<file path="config.mk">
export PLATFORM = asap7
export DESIGN_NAME = fetch_unit_ras
export DESIGN_NICKNAME = d
export VERILOG_FILES = /design/src/rtl/cpu_pkg.sv /design/src/rtl/ras_stack.sv /design/src/rtl/fetch_unit_ras.sv
export SDC_FILE = /design/constraint.sdc
export NUM_CORES = 1
export LEC_CHECK = 0
export ABC_AREA = 1
export BUFFER_PORTS_ARGS = -buffer_cell BUFx2_ASAP7_75t_R
export CORE_MARGIN = 3
export CORE_UTILIZATION = 45
export CORNER = TC
export DETAILED_ROUTE_END_ITERATION = 7
export PLACE_DENSITY = 0.7
export SETUP_SLACK_MARGIN = 2.0
export SLEW_MARGIN = 0
export SYNTH_ARGS = -nofsm -noshare
export SYNTH_HDL_FRONTEND = slang
export SYNTH_SLANG_ARGS = --single-unit
</file>
<file path="constraint.sdc">
# times in ps, capacitances in fF
create_clock -name clk -period 319 [get_ports clk]
set_input_delay 31.9 -clock clk [delete_from_list [all_inputs] [get_ports clk]]
set_output_delay 31.9 -clock clk [all_outputs]
set_load 2 [all_outputs]
</file>
<file path="src/rtl/cpu_pkg.sv">
// Shared definitions for the CPU front end.
//   mem_cmd_e     : memory command codes driven on mem_cmd.
//   pc_sel_e      : PC update selectors carried on pc_sel (6 and 7 are reserved no-ops).
//   fetch_state_e : states of the instruction-fetch controller.
package cpu_pkg;

  typedef enum logic [1:0] {
    MNONE  = 2'b00,
    MREAD  = 2'b01,
    MWRITE = 2'b10
  } mem_cmd_e;

  typedef enum logic [2:0] {
    PC_RSTV = 3'd0,
    PC_ABS  = 3'd1,
    PC_REL  = 3'd2,
    PC_INC  = 3'd3,
    PC_CALL = 3'd4,
    PC_RET  = 3'd5
  } pc_sel_e;

  typedef enum logic {
    S_IDLE  = 1'b0,
    S_FETCH = 1'b1
  } fetch_state_e;

endpackage

</file>
<file path="src/rtl/ras_stack.sv">
// Circular return-address stack.
//   i_clk, i_rst_n : clock, synchronous active-low reset
//   i_push, i_data : push i_data; when full the oldest entry is overwritten
//   i_pop          : discard the top entry; popping an empty stack leaves it empty
//   o_top          : current top entry (meaningful only when !o_empty)
//   o_empty/o_full : occupancy flags
//   o_ovf/o_unf    : sticky overflow / underflow flags, cleared by reset only
// i_push and i_pop are never asserted together by the parent.
module ras_stack
  import cpu_pkg::*;
#(
  parameter int AW        = 9,
  parameter int RAS_DEPTH = 4
) (
  input  logic          i_clk,
  input  logic          i_rst_n,
  input  logic          i_push,
  input  logic          i_pop,
  input  logic [AW-1:0] i_data,
  output logic [AW-1:0] o_top,
  output logic          o_empty,
  output logic          o_full,
  output logic          o_ovf,
  output logic          o_unf
);

  localparam int PW = $clog2(RAS_DEPTH);

  logic [AW-1:0] r_mem [RAS_DEPTH];
  logic [PW-1:0] r_sp;      // next slot to write; top lives at r_sp-1
  logic [PW:0]   r_count;
  logic          r_ovf;
  logic          r_unf;
  logic [PW-1:0] w_top_idx;
  logic          w_empty;
  logic          w_full;

  assign w_top_idx = r_sp - PW'(1);
  assign w_empty   = (r_count == '0);
  assign w_full    = (r_count == (PW+1)'(RAS_DEPTH));

  assign o_top   = r_mem[w_top_idx];
  assign o_empty = w_empty;
  assign o_full  = w_full;
  assign o_ovf   = r_ovf;
  assign o_unf   = r_unf;

  // NOTE: the storage array is cleared on reset too, so o_top never shows
  // stale data from before reset; at this depth the cost is negligible.
  always_ff @(posedge i_clk) begin
    if (!i_rst_n) begin
      for (int i = 0; i < RAS_DEPTH; i++) r_mem[i] <= '0;
      r_sp    <= '0;
      r_count <= '0;
      r_ovf   <= 1'b0;
      r_unf   <= 1'b0;
    end else if (i_push) begin
      // When full, r_sp already points at the oldest entry, so writing there
      // drops it and the count saturates.
      r_mem[r_sp] <= i_data;
      r_sp        <= r_sp + PW'(1);
      if (w_full) r_ovf   <= 1'b1;
      else        r_count <= r_count + (PW+1)'(1);
    end else if (i_pop) begin
      if (w_empty) begin
        r_unf <= 1'b1;
      end else begin
        r_sp    <= w_top_idx;
        r_count <= r_count - (PW+1)'(1);
      end
    end
  end

endmodule

</file>
<file path="src/rtl/fetch_unit_ras.sv">
// PC / instruction-register front end with return-address stack and a
// wait-state memory read handshake with timeout.
//   clk, reset    : clock, synchronous active-low reset
//   halt          : freezes all state; no memory command while high
//   pc_load       : update PC according to pc_sel (only when idle)
//   pc_sel        : RSTV, ABS, REL, INC, CALL, RET (6-7 no-op)
//   abs_target    : target for ABS and CALL
//   rel_offset    : two's-complement offset for REL
//   fetch_req     : start a fetch at PC (the updated PC if pc_load is also high)
//   mem_cmd       : NONE / READ
//   mem_addr      : fetch address, held for the whole fetch
//   mem_rdata     : read data, taken when mem_ready is high
//   mem_ready     : read data valid
//   ir, ir_valid  : instruction register and its one-cycle update pulse
//   pc            : program counter
//   busy          : a fetch is in progress
//   fetch_err     : sticky, a fetch timed out
//   ras_ovf       : sticky, CALL pushed onto a full stack
//   ras_unf       : sticky, RET popped an empty stack
module fetch_unit_ras
  import cpu_pkg::*;
#(
  parameter int            AW        = 9,
  parameter int            IW        = 16,
  parameter int            RAS_DEPTH = 4,
  parameter int            MAX_WAIT  = 15,
  parameter logic [AW-1:0] RESET_VEC = '0
) (
  input  logic          clk,
  input  logic          reset,
  input  logic          halt,
  input  logic          pc_load,
  input  logic [2:0]    pc_sel,
  input  logic [AW-1:0] abs_target,
  input  logic [AW-1:0] rel_offset,
  input  logic          fetch_req,
  output logic [1:0]    mem_cmd,
  output logic [AW-1:0] mem_addr,
  input  logic [IW-1:0] mem_rdata,
  input  logic          mem_ready,
  output logic [IW-1:0] ir,
  output logic          ir_valid,
  output logic [AW-1:0] pc,
  output logic          busy,
  output logic          fetch_err,
  output logic          ras_ovf,
  output logic          ras_unf
);

  localparam int WAIT_W = (MAX_WAIT < 1) ? 1 : $clog2(MAX_WAIT + 1);

  fetch_state_e  r_state;
  logic [AW-1:0] r_pc;
  logic [IW-1:0] r_ir;
  logic          r_ir_valid;
  logic [AW-1:0] r_mem_addr;
  logic [WAIT_W-1:0] r_wait_cnt;
  logic          r_fetch_err;

  logic [AW-1:0] w_pc_inc;
  logic [AW-1:0] w_pc_next;
  logic          w_do_load;
  logic          w_push;
  logic          w_pop;
  logic [AW-1:0] w_ras_top;
  logic          w_ras_empty;
  logic          w_unused_ras_full;
  logic          w_ras_ovf;
  logic          w_ras_unf;

  // PC requests are honoured only when idle and not frozen.
  assign w_do_load = pc_load && !halt && (r_state == S_IDLE);
  assign w_push    = w_do_load && (pc_sel == PC_CALL);
  assign w_pop     = w_do_load && (pc_sel == PC_RET);
  assign w_pc_inc  = r_pc + AW'(1);

  // NOTE: every output gets a default before the case so no path leaves it
  // unassigned, which keeps this purely combinational.
  always_comb begin
    w_pc_next = r_pc;
    case (pc_sel)
      PC_RSTV: w_pc_next = RESET_VEC;
      PC_ABS:  w_pc_next = abs_target;
      PC_REL:  w_pc_next = r_pc + rel_offset;
      PC_INC:  w_pc_next = w_pc_inc;
      PC_CALL: w_pc_next = abs_target;
      PC_RET:  w_pc_next = w_ras_empty ? RESET_VEC : w_ras_top;
      default: w_pc_next = r_pc;
    endcase
  end

  ras_stack #(
    .AW        (AW),
    .RAS_DEPTH (RAS_DEPTH)
  ) u_ras (
    .i_clk   (clk),
    .i_rst_n (reset),
    .i_push  (w_push),
    .i_pop   (w_pop),
    .i_data  (w_pc_inc),
    .o_top   (w_ras_top),
    .o_empty (w_ras_empty),
    .o_full  (w_unused_ras_full),
    .o_ovf   (w_ras_ovf),
    .o_unf   (w_ras_unf)
  );

  // NOTE: state is updated with non-blocking assignments so every flop samples
  // the values from before this edge, independent of statement order.
  always_ff @(posedge clk) begin
    if (!reset) begin
      r_state     <= S_IDLE;
      r_pc        <= RESET_VEC;
      r_ir        <= '0;
      r_ir_valid  <= 1'b0;
      r_mem_addr  <= '0;
      r_wait_cnt  <= '0;
      r_fetch_err <= 1'b0;
    end else begin
      r_ir_valid <= 1'b0;
      if (!halt) begin
        case (r_state)
          S_IDLE: begin
            if (pc_load) r_pc <= w_pc_next;
            if (fetch_req) begin
              r_state    <= S_FETCH;
              r_wait_cnt <= '0;
              // A simultaneous PC update wins: fetch from the new PC.
              r_mem_addr <= pc_load ? w_pc_next : r_pc;
            end
          end
          S_FETCH: begin
            if (mem_ready) begin
              r_ir       <= mem_rdata;
              r_ir_valid <= 1'b1;
              r_state    <= S_IDLE;
            end else if (r_wait_cnt == WAIT_W'(MAX_WAIT)) begin
              r_fetch_err <= 1'b1;
              r_state     <= S_IDLE;
            end else begin
              r_wait_cnt <= r_wait_cnt + WAIT_W'(1);
            end
          end
          default: r_state <= S_IDLE;
        endcase
      end
    end
  end

  assign mem_cmd   = ((r_state == S_FETCH) && !halt) ? MREAD : MNONE;
  assign mem_addr  = r_mem_addr;
  assign ir        = r_ir;
  assign ir_valid  = r_ir_valid;
  assign pc        = r_pc;
  assign busy      = (r_state == S_FETCH);
  assign fetch_err = r_fetch_err;
  assign ras_ovf   = w_ras_ovf;
  assign ras_unf   = w_ras_unf;

endmodule
</file>
==> results of run 1 <==
==> final timing paths <==
path / from / endpoint / slack (ps) / cells after the start
max: pc[0]$_SDFFE_PN0P_ / mem_addr[2]$_SDFFE_PN0P_ / 14 / 8
min: mem_rdata[2] / ir[2]$_SDFFE_PN0P_ / 4 / 3
max reg2reg: pc[0]$_SDFFE_PN0P_ / mem_addr[2]$_SDFFE_PN0P_ / 14 / 8
min reg2reg: u_ras.r_mem[3][3]$_DFFE_PP_ / u_ras.r_mem[3][3]$_DFFE_PP_ / 53 / 1
==> routing by layer <==
| metal | vias to the layer above | GRT usage (%) | part of all wire (%) |
|---|---|---|---|
| M2 | 2771 | 12.3 | 37 |
| M5 | 0 | 1.89 | 4.1 |
| M6 | 0 | 0 | 0 |
| M1 | 2064 | - | - |
| M4 | 49 | 3.60 | 14 |
| M3 | 300 | 10.5 | 44 |
| M7 | - | 0 | 0 |
==> cells in the final DEF (no fill, tap or decap), types with 5 or more instances in the layout <==
cell	instances
BUFx2	116
INVx1	108
DFFHQNx1	84
NOR2x1	42
AO21x1	41
OA21x2	36
AOI21x1	35
NAND2x1	33
OAI21x1	18
AO21x2	18
BUFx3	18
AND3x1	13
AND2x2	12
AO22x1	11
XOR2x2	10
AOI22x1	10
AO22x2	9
BUFx4	9
OAI22x1	8
NAND3x1	7
INVx2	6
OA211x2	5
XNOR2x2	5
==> sequential cells by signal, summed over array words and instances, names as in the netlist <==
name / cells
u_ras.o_ovf: 1
ir_valid: 1
u_ras.r_mem: 36
u_ras.r_count: 3
r_wait_cnt: 4
u_ras.r_sp: 2
busy: 1
mem_addr: 9
fetch_err: 1
ir: 16
pc: 9
u_ras.o_unf: 1
==> report_power, final <==
| part | switching (W) | internal (W) |
|---|---|---|
| logic | 0.0000834 | 0.0000636 |
| clock network | 0.000115 | 0.0000920 |
| registers | 0.00000873 | 0.000321 |
| total | 0.000207 | 0.000477 |
==> layout make-up <==
cell class,instances,area (um2)
clock inverter,3,0.321
multi-input combinational,340,37.0
inverter,116,5.28
sequential,84,24.5
timing repair buffer,133,9.96
clock buffer,13,1.52
tie,1,0.0437
tap,88,2.57
fill,767,65.1
==> logic make-up (layout without fill, tap and decap cells) <==
logic type,Yosys count,in the layout
compound gates,194,194
other cells,1,1
xor+xnor,15,15
simple gates,127,127
buf+inv,139,265
fa+ha+maj,4,4
flops,84,84
==> through the flow <==
step	total power (W)	worst slack, ps	cell area, um2
2_1_floorplan	0.000450	4.37	68.8
3_3_place_gp	0.000482	17.3	76.9
3_5_place_dp	0.000483	10.3	76.9
4_1_cts	0.000683	9.91	80.1
5_1_grt	0.000704	1.82	81.2
6_report	0.000684	13.6	81.2
==> synth_stat cells (2+ instances only) <==
cell      instances
OR2x2             4
OA21x2           36
AND2x2           12
BUFx4             2
NOR2x2            2
BUFx2            16
INVx2             6
AO22x2            9
INVx1           109
NAND2x1          33
BUFx4f            3
AOI21x1          35
OAI21x1          18
AND3x1           13
NOR2x1           42
OR3x1             2
OA211x2           5
AO21x2           18
DFFHQNx1         84
OAI22x1           8
XNOR2x2           5
AOI22x1          10
FAx1              3
AO22x1           11
AND2x4            3
BUFx3             2
NAND3x1           7
XOR2x2           10
NAND2x2           4
AO32x1            3
AO21x1           41
==> timing repair <==
action / CTS / global route
setup endpoints to repair: 0 / 8
setup buffers: 0 / 1
endpoints found under the hold margin: 18 / 14
hold buffers: 19 / 14
==> worst register-to-register path: stages (launching register included) <==
cell	delay, ps
DFFHQNx1	66
INVx4	12
NAND2x1	14
FAx1	42
FAx1	68
OAI21x1	22
AOI21x1	12
AO32x1	41
AOI21x1	16
==> qor.csv, run 1 <==
metric,value,unit
yosysTopAreaCell,DFFHQNx1,
area_growth,18.2,%
fp.dieH,18.4,um
ios,84,
critPathKind,reg -> reg,
final_util,55.5,%
timing.hold.ws,4.15,ps
m3_length,719,um
yosys_most_used_dff,DFFHQNx1,
nets,731,
crit_slowest_cell,FAx1,
worstSkewPairLatency,65,ps
synth_top_area_share,35.7,%
synthArstFlopShare,0,%
crit_path_cell_trace,"INVx4, NAND2x1, FAx1, FAx1, OAI21x1, AOI21x1, AO32x1, AOI21x1",
crit_buf_inv,1,
critPathMaxFanout,3,
tightestPinTransition,116,ps
synthTopCellsByArea,"DFFHQNx1 36%, INVx1 6.9%, AOI21x1 5.9%",
cts.sinks,84,
first_pass_iters,2,
post-place-cells,728,
synth_fa_ha_area_share,1.08,%
placementRows,44,
start_kind,flip-flop,
synthSimpleGateAreaFrac,17.9,%
num_antenna_cells,0,
slew_viol_final,0,
status,"complete, no violations",
root_buffer,BUFx4,
hold_violations,0,
cts_buffers,9,
die_x,18.4,um
core,146,um2
dieArea,337,um2
min_period,305,ps
crit_family,adder cells,
cts_buffer_depth,2,
yosys_warnings,1,
grt_pass1_vias,4879,
arrival,356,ps
rsz0062_at_grt,false,
path_clk_slew,28,ps
grt_pass1_wl,2510,um
drive_above_1_share,38.8,%
post_cts_resized,0,
m4_length,234,um
ys_seq_elements,84,
floorplan.initialDensity,47.0,%
portBuffers,82,
syn-cell-area,68.7,um2
place.gp.congestion,0.550,
synth_nets,610,
postRouteAntennaNets,0,
irDropWorstVdd,3.04,mV
via_per_inst,6.66,
critPathRequiredTime,370,ps
m2_length,600,um
cts_tree,built,
final_cells,778,
drc,0,
synth_comb_area_leader,compound AO/OA/AOI/OAI gates,
place_hpwl,1280,um
power_density,8420,mW/mm2
num_vias,5184,
postSynthAreaPerCell,0.122,um2
wire_per_inst,2.08,um
drv_cap,0,
htree_levels,3,
ys_types,39,
synth_xor_area_share,3.50,%
globalRouteTotalUtil,5.76,%
p_leak,73.0,nW
finalSetupViolations,0,
min_period_over_period,95.7,%
synth_compound_area_share,31.4,%
fin_worst_skew,4.13,ps
ys_seq_area_share,35.7,%
syn-instance-count,564,
grt_overflow,0,
relSlewSlack,63.9,%
fmax,3270,MHz
fin_setup_tns,0,ps
hold_class,in -> reg,
endpoint_kind,flip-flop,
drt_iter0_markers,90,
slowest_delay,68,ps
routed_wirelength,1620,um
grt_max_degree,32,
Note: power is estimated with default switching activity, not from simulation.
==> run 2, diff against run 1 <==
==> constraint.sdc (replaced) <==
# times in ps, capacitances in fF
create_clock -name clk -period 319 [get_ports clk]
set_input_delay 31.9 -clock clk [delete_from_list [all_inputs] [get_ports clk]]
set_output_delay 31.9 -clock clk [all_outputs]
set_load 5 [all_outputs]
==> run 2 against run 1 <==
Global-route usage about the same. Sequential share of layout area up 0.13 points. First-iteration DRC count up 28%. Largest power group unchanged. Clock skew up 0.38 ps. Flip-flop and latch count unchanged. Power down 0.58%. Wire length unchanged. Clock power down 6%.
==> qor.csv, run 2 (synthesis results as in run 1) <==
metric,value,unit,change
grt_pass1_wl,2510,um,about the same
floorplan.initialDensity,47.0,%,unchanged
m4_length,215,um,-8.1%
drt_iter0_markers,115,,+28%
fin_setup_tns,0,ps,unchanged
place.gp.congestion,0.550,,about the same
relSlewSlack,63.0,%,-0.87 points
grt_max_degree,33,,+3.1%
m3_length,731,um,+1.7%
fp.dieH,18.4,um,unchanged
wire_per_inst,2.09,um,+0.39%
crit_family,adder cells,,
root_buffer,BUFx4,,
m2_length,610,um,+1.7%
final_common_cell,BUFx2,,
tightestPinTransition,118,ps,+2.79 ps
cts_buffers,9,,unchanged
grt_pass1_vias,4883,,+0.082%
dieArea,337,um2,unchanged
num_antenna_cells,0,,unchanged
critPathMaxFanout,3,,unchanged
critPathRequiredTime,371,ps,about the same
die_x,18.4,um,unchanged
drc,0,,unchanged
via_per_inst,6.51,,-2.3%
final_util,55.3,%,-0.23 points
hold_class,in -> reg,,
endpoint_kind,flip-flop,,
start_kind,flip-flop,,
cts.sinks,84,,unchanged
post_cts_resized,0,,unchanged
status,"complete, no violations",,
p_leak,72.3,nW,-0.92%
htree_levels,3,,unchanged
nets,728,,-0.41%
min_period,305,ps,+0.100 ps
finalSetupViolations,0,,unchanged
final_cell_mix,"116 x BUFx2, 108 x INVx1, 84 x DFFHQNx1",,
placementRows,44,,unchanged
power_density,8410,mW/mm2,-0.16%
num_vias,5047,,-2.6%
path_clk_slew,27,ps,about the same
cts_buffer_depth,2,,unchanged
ios,84,,unchanged
arrival,357,ps,about the same
slowest_delay,70,ps,+2 ps
finalPower,0.000680,W,-0.58%
slew_viol_final,0,,unchanged
fin_worst_skew,4.51,ps,+0.379 ps
area_growth,17.7,%,
grt_overflow,0,,unchanged
portBuffers,82,,unchanged
hold_violations,0,,unchanged
largest_reg_flops,36,,unchanged
cts_tree,built,,
crit_path_cell_trace,"INVx5, NAND2x2, FAx1, FAx1, INVx1, NAND3x1, NAND2x1, NAND2x1, AOI21x1, OAI21x1, AOI21x1",,
drv_cap,0,,unchanged
worstSkewPairLatency,66,ps,about the same
postRouteAntennaNets,0,,unchanged
rsz0062_at_grt,false,,
globalRouteTotalUtil,5.77,%,+0.0088 points
routed_wirelength,1620,um,unchanged
drive_above_1_share,38.7,%,-0.12 points
crit_buf_inv,2,,+1
first_pass_iters,3,,+1
critPathKind,reg -> reg,,
min_period_over_period,95.8,%,about the same
place_hpwl,1280,um,+0.18%
regMostFlops,u_ras.r_mem,,
fmax,3270,MHz,about the same
crit_slowest_cell,DFFHQNx1,,
core,146,um2,unchanged
irDropWorstVdd,2.29,mV,-25%
## run 2: per-layer routing
| layer | vias up | track usage, % | share of wire [%] |
|---|---|---|---|
| M2 | 2686 | 12.2 | 38 |
| M4 | 56 | 3.31 | 13 |
| M7 | - | 0 | 0 |
| M3 | 245 | 10.8 | 45 |
| M5 | 2 | 1.87 | 3.9 |
| M6 | 0 | 0 | 0 |
| M1 | 2058 | - | - |
## run 2: area by class of cell
type | instances | area (um2)
fill | 755 | 65.4
multi-input combinational | 340 | 37.1
sequential | 84 | 24.5
timing repair buffer | 130 | 9.70
inverter | 116 | 5.29
tap | 88 | 2.57
clock buffer | 12 | 1.31
clock inverter | 4 | 0.379
tie | 1 | 0.0437
## run 2: worst reg2reg max path, stage delays in order (launching register included)
cell,delay (ps)
DFFHQNx1,70
INVx5,14
NAND2x2,11
FAx1,39
FAx1,37
INVx1,27
NAND3x1,18
NAND2x1,18
NAND2x1,11
AOI21x1,14
OAI21x1,17
AOI21x1,15
## run 2: report_power, final
part           internal [W]  total, W  leakage, nW  switching [W]
sequential         0.000321  0.000331         18.5     0.00000910
combinational     0.0000631  0.000155         51.7      0.0000921
clock             0.0000800  0.000194         2.05       0.000114
total              0.000464  0.000680         72.3       0.000216
## run 2: path summary, 6_finish.rpt
kind                                     from                     endpoint  slack (ps)  cells after the start
setup / recovery           pc[0]$_SDFFE_PN0P_     mem_addr[7]$_SDFFE_PN0P_          14                     11
hold / removal                  mem_rdata[12]          ir[12]$_SDFFE_PN0P_           4                      3
setup reg to reg           pc[0]$_SDFFE_PN0P_     mem_addr[7]$_SDFFE_PN0P_          14                     11
hold reg to reg   u_ras.r_mem[3][0]$_DFFE_PP_  u_ras.r_mem[3][0]$_DFFE_PP_          53                      1
## run 2: repair_timing
item,CTS,global route
setup endpoints to repair,0,4
hold buffers,22,11
endpoints found under the hold margin,18,11
setup buffers,0,1
## run 2: metrics by stage
step	cell area (um2)	instances	hold slack [ps]	setup WS (ps)
final	80.9	775	4.37	13.5
after global routing	80.9	775	0.176	1.93
after CTS	80.0	763	0.0467	10.0
after detailed placement	76.7	725	53.4	10.4
after global placement	76.7	725	52.9	17.8
after floorplan	68.9	564	35.2	5.36
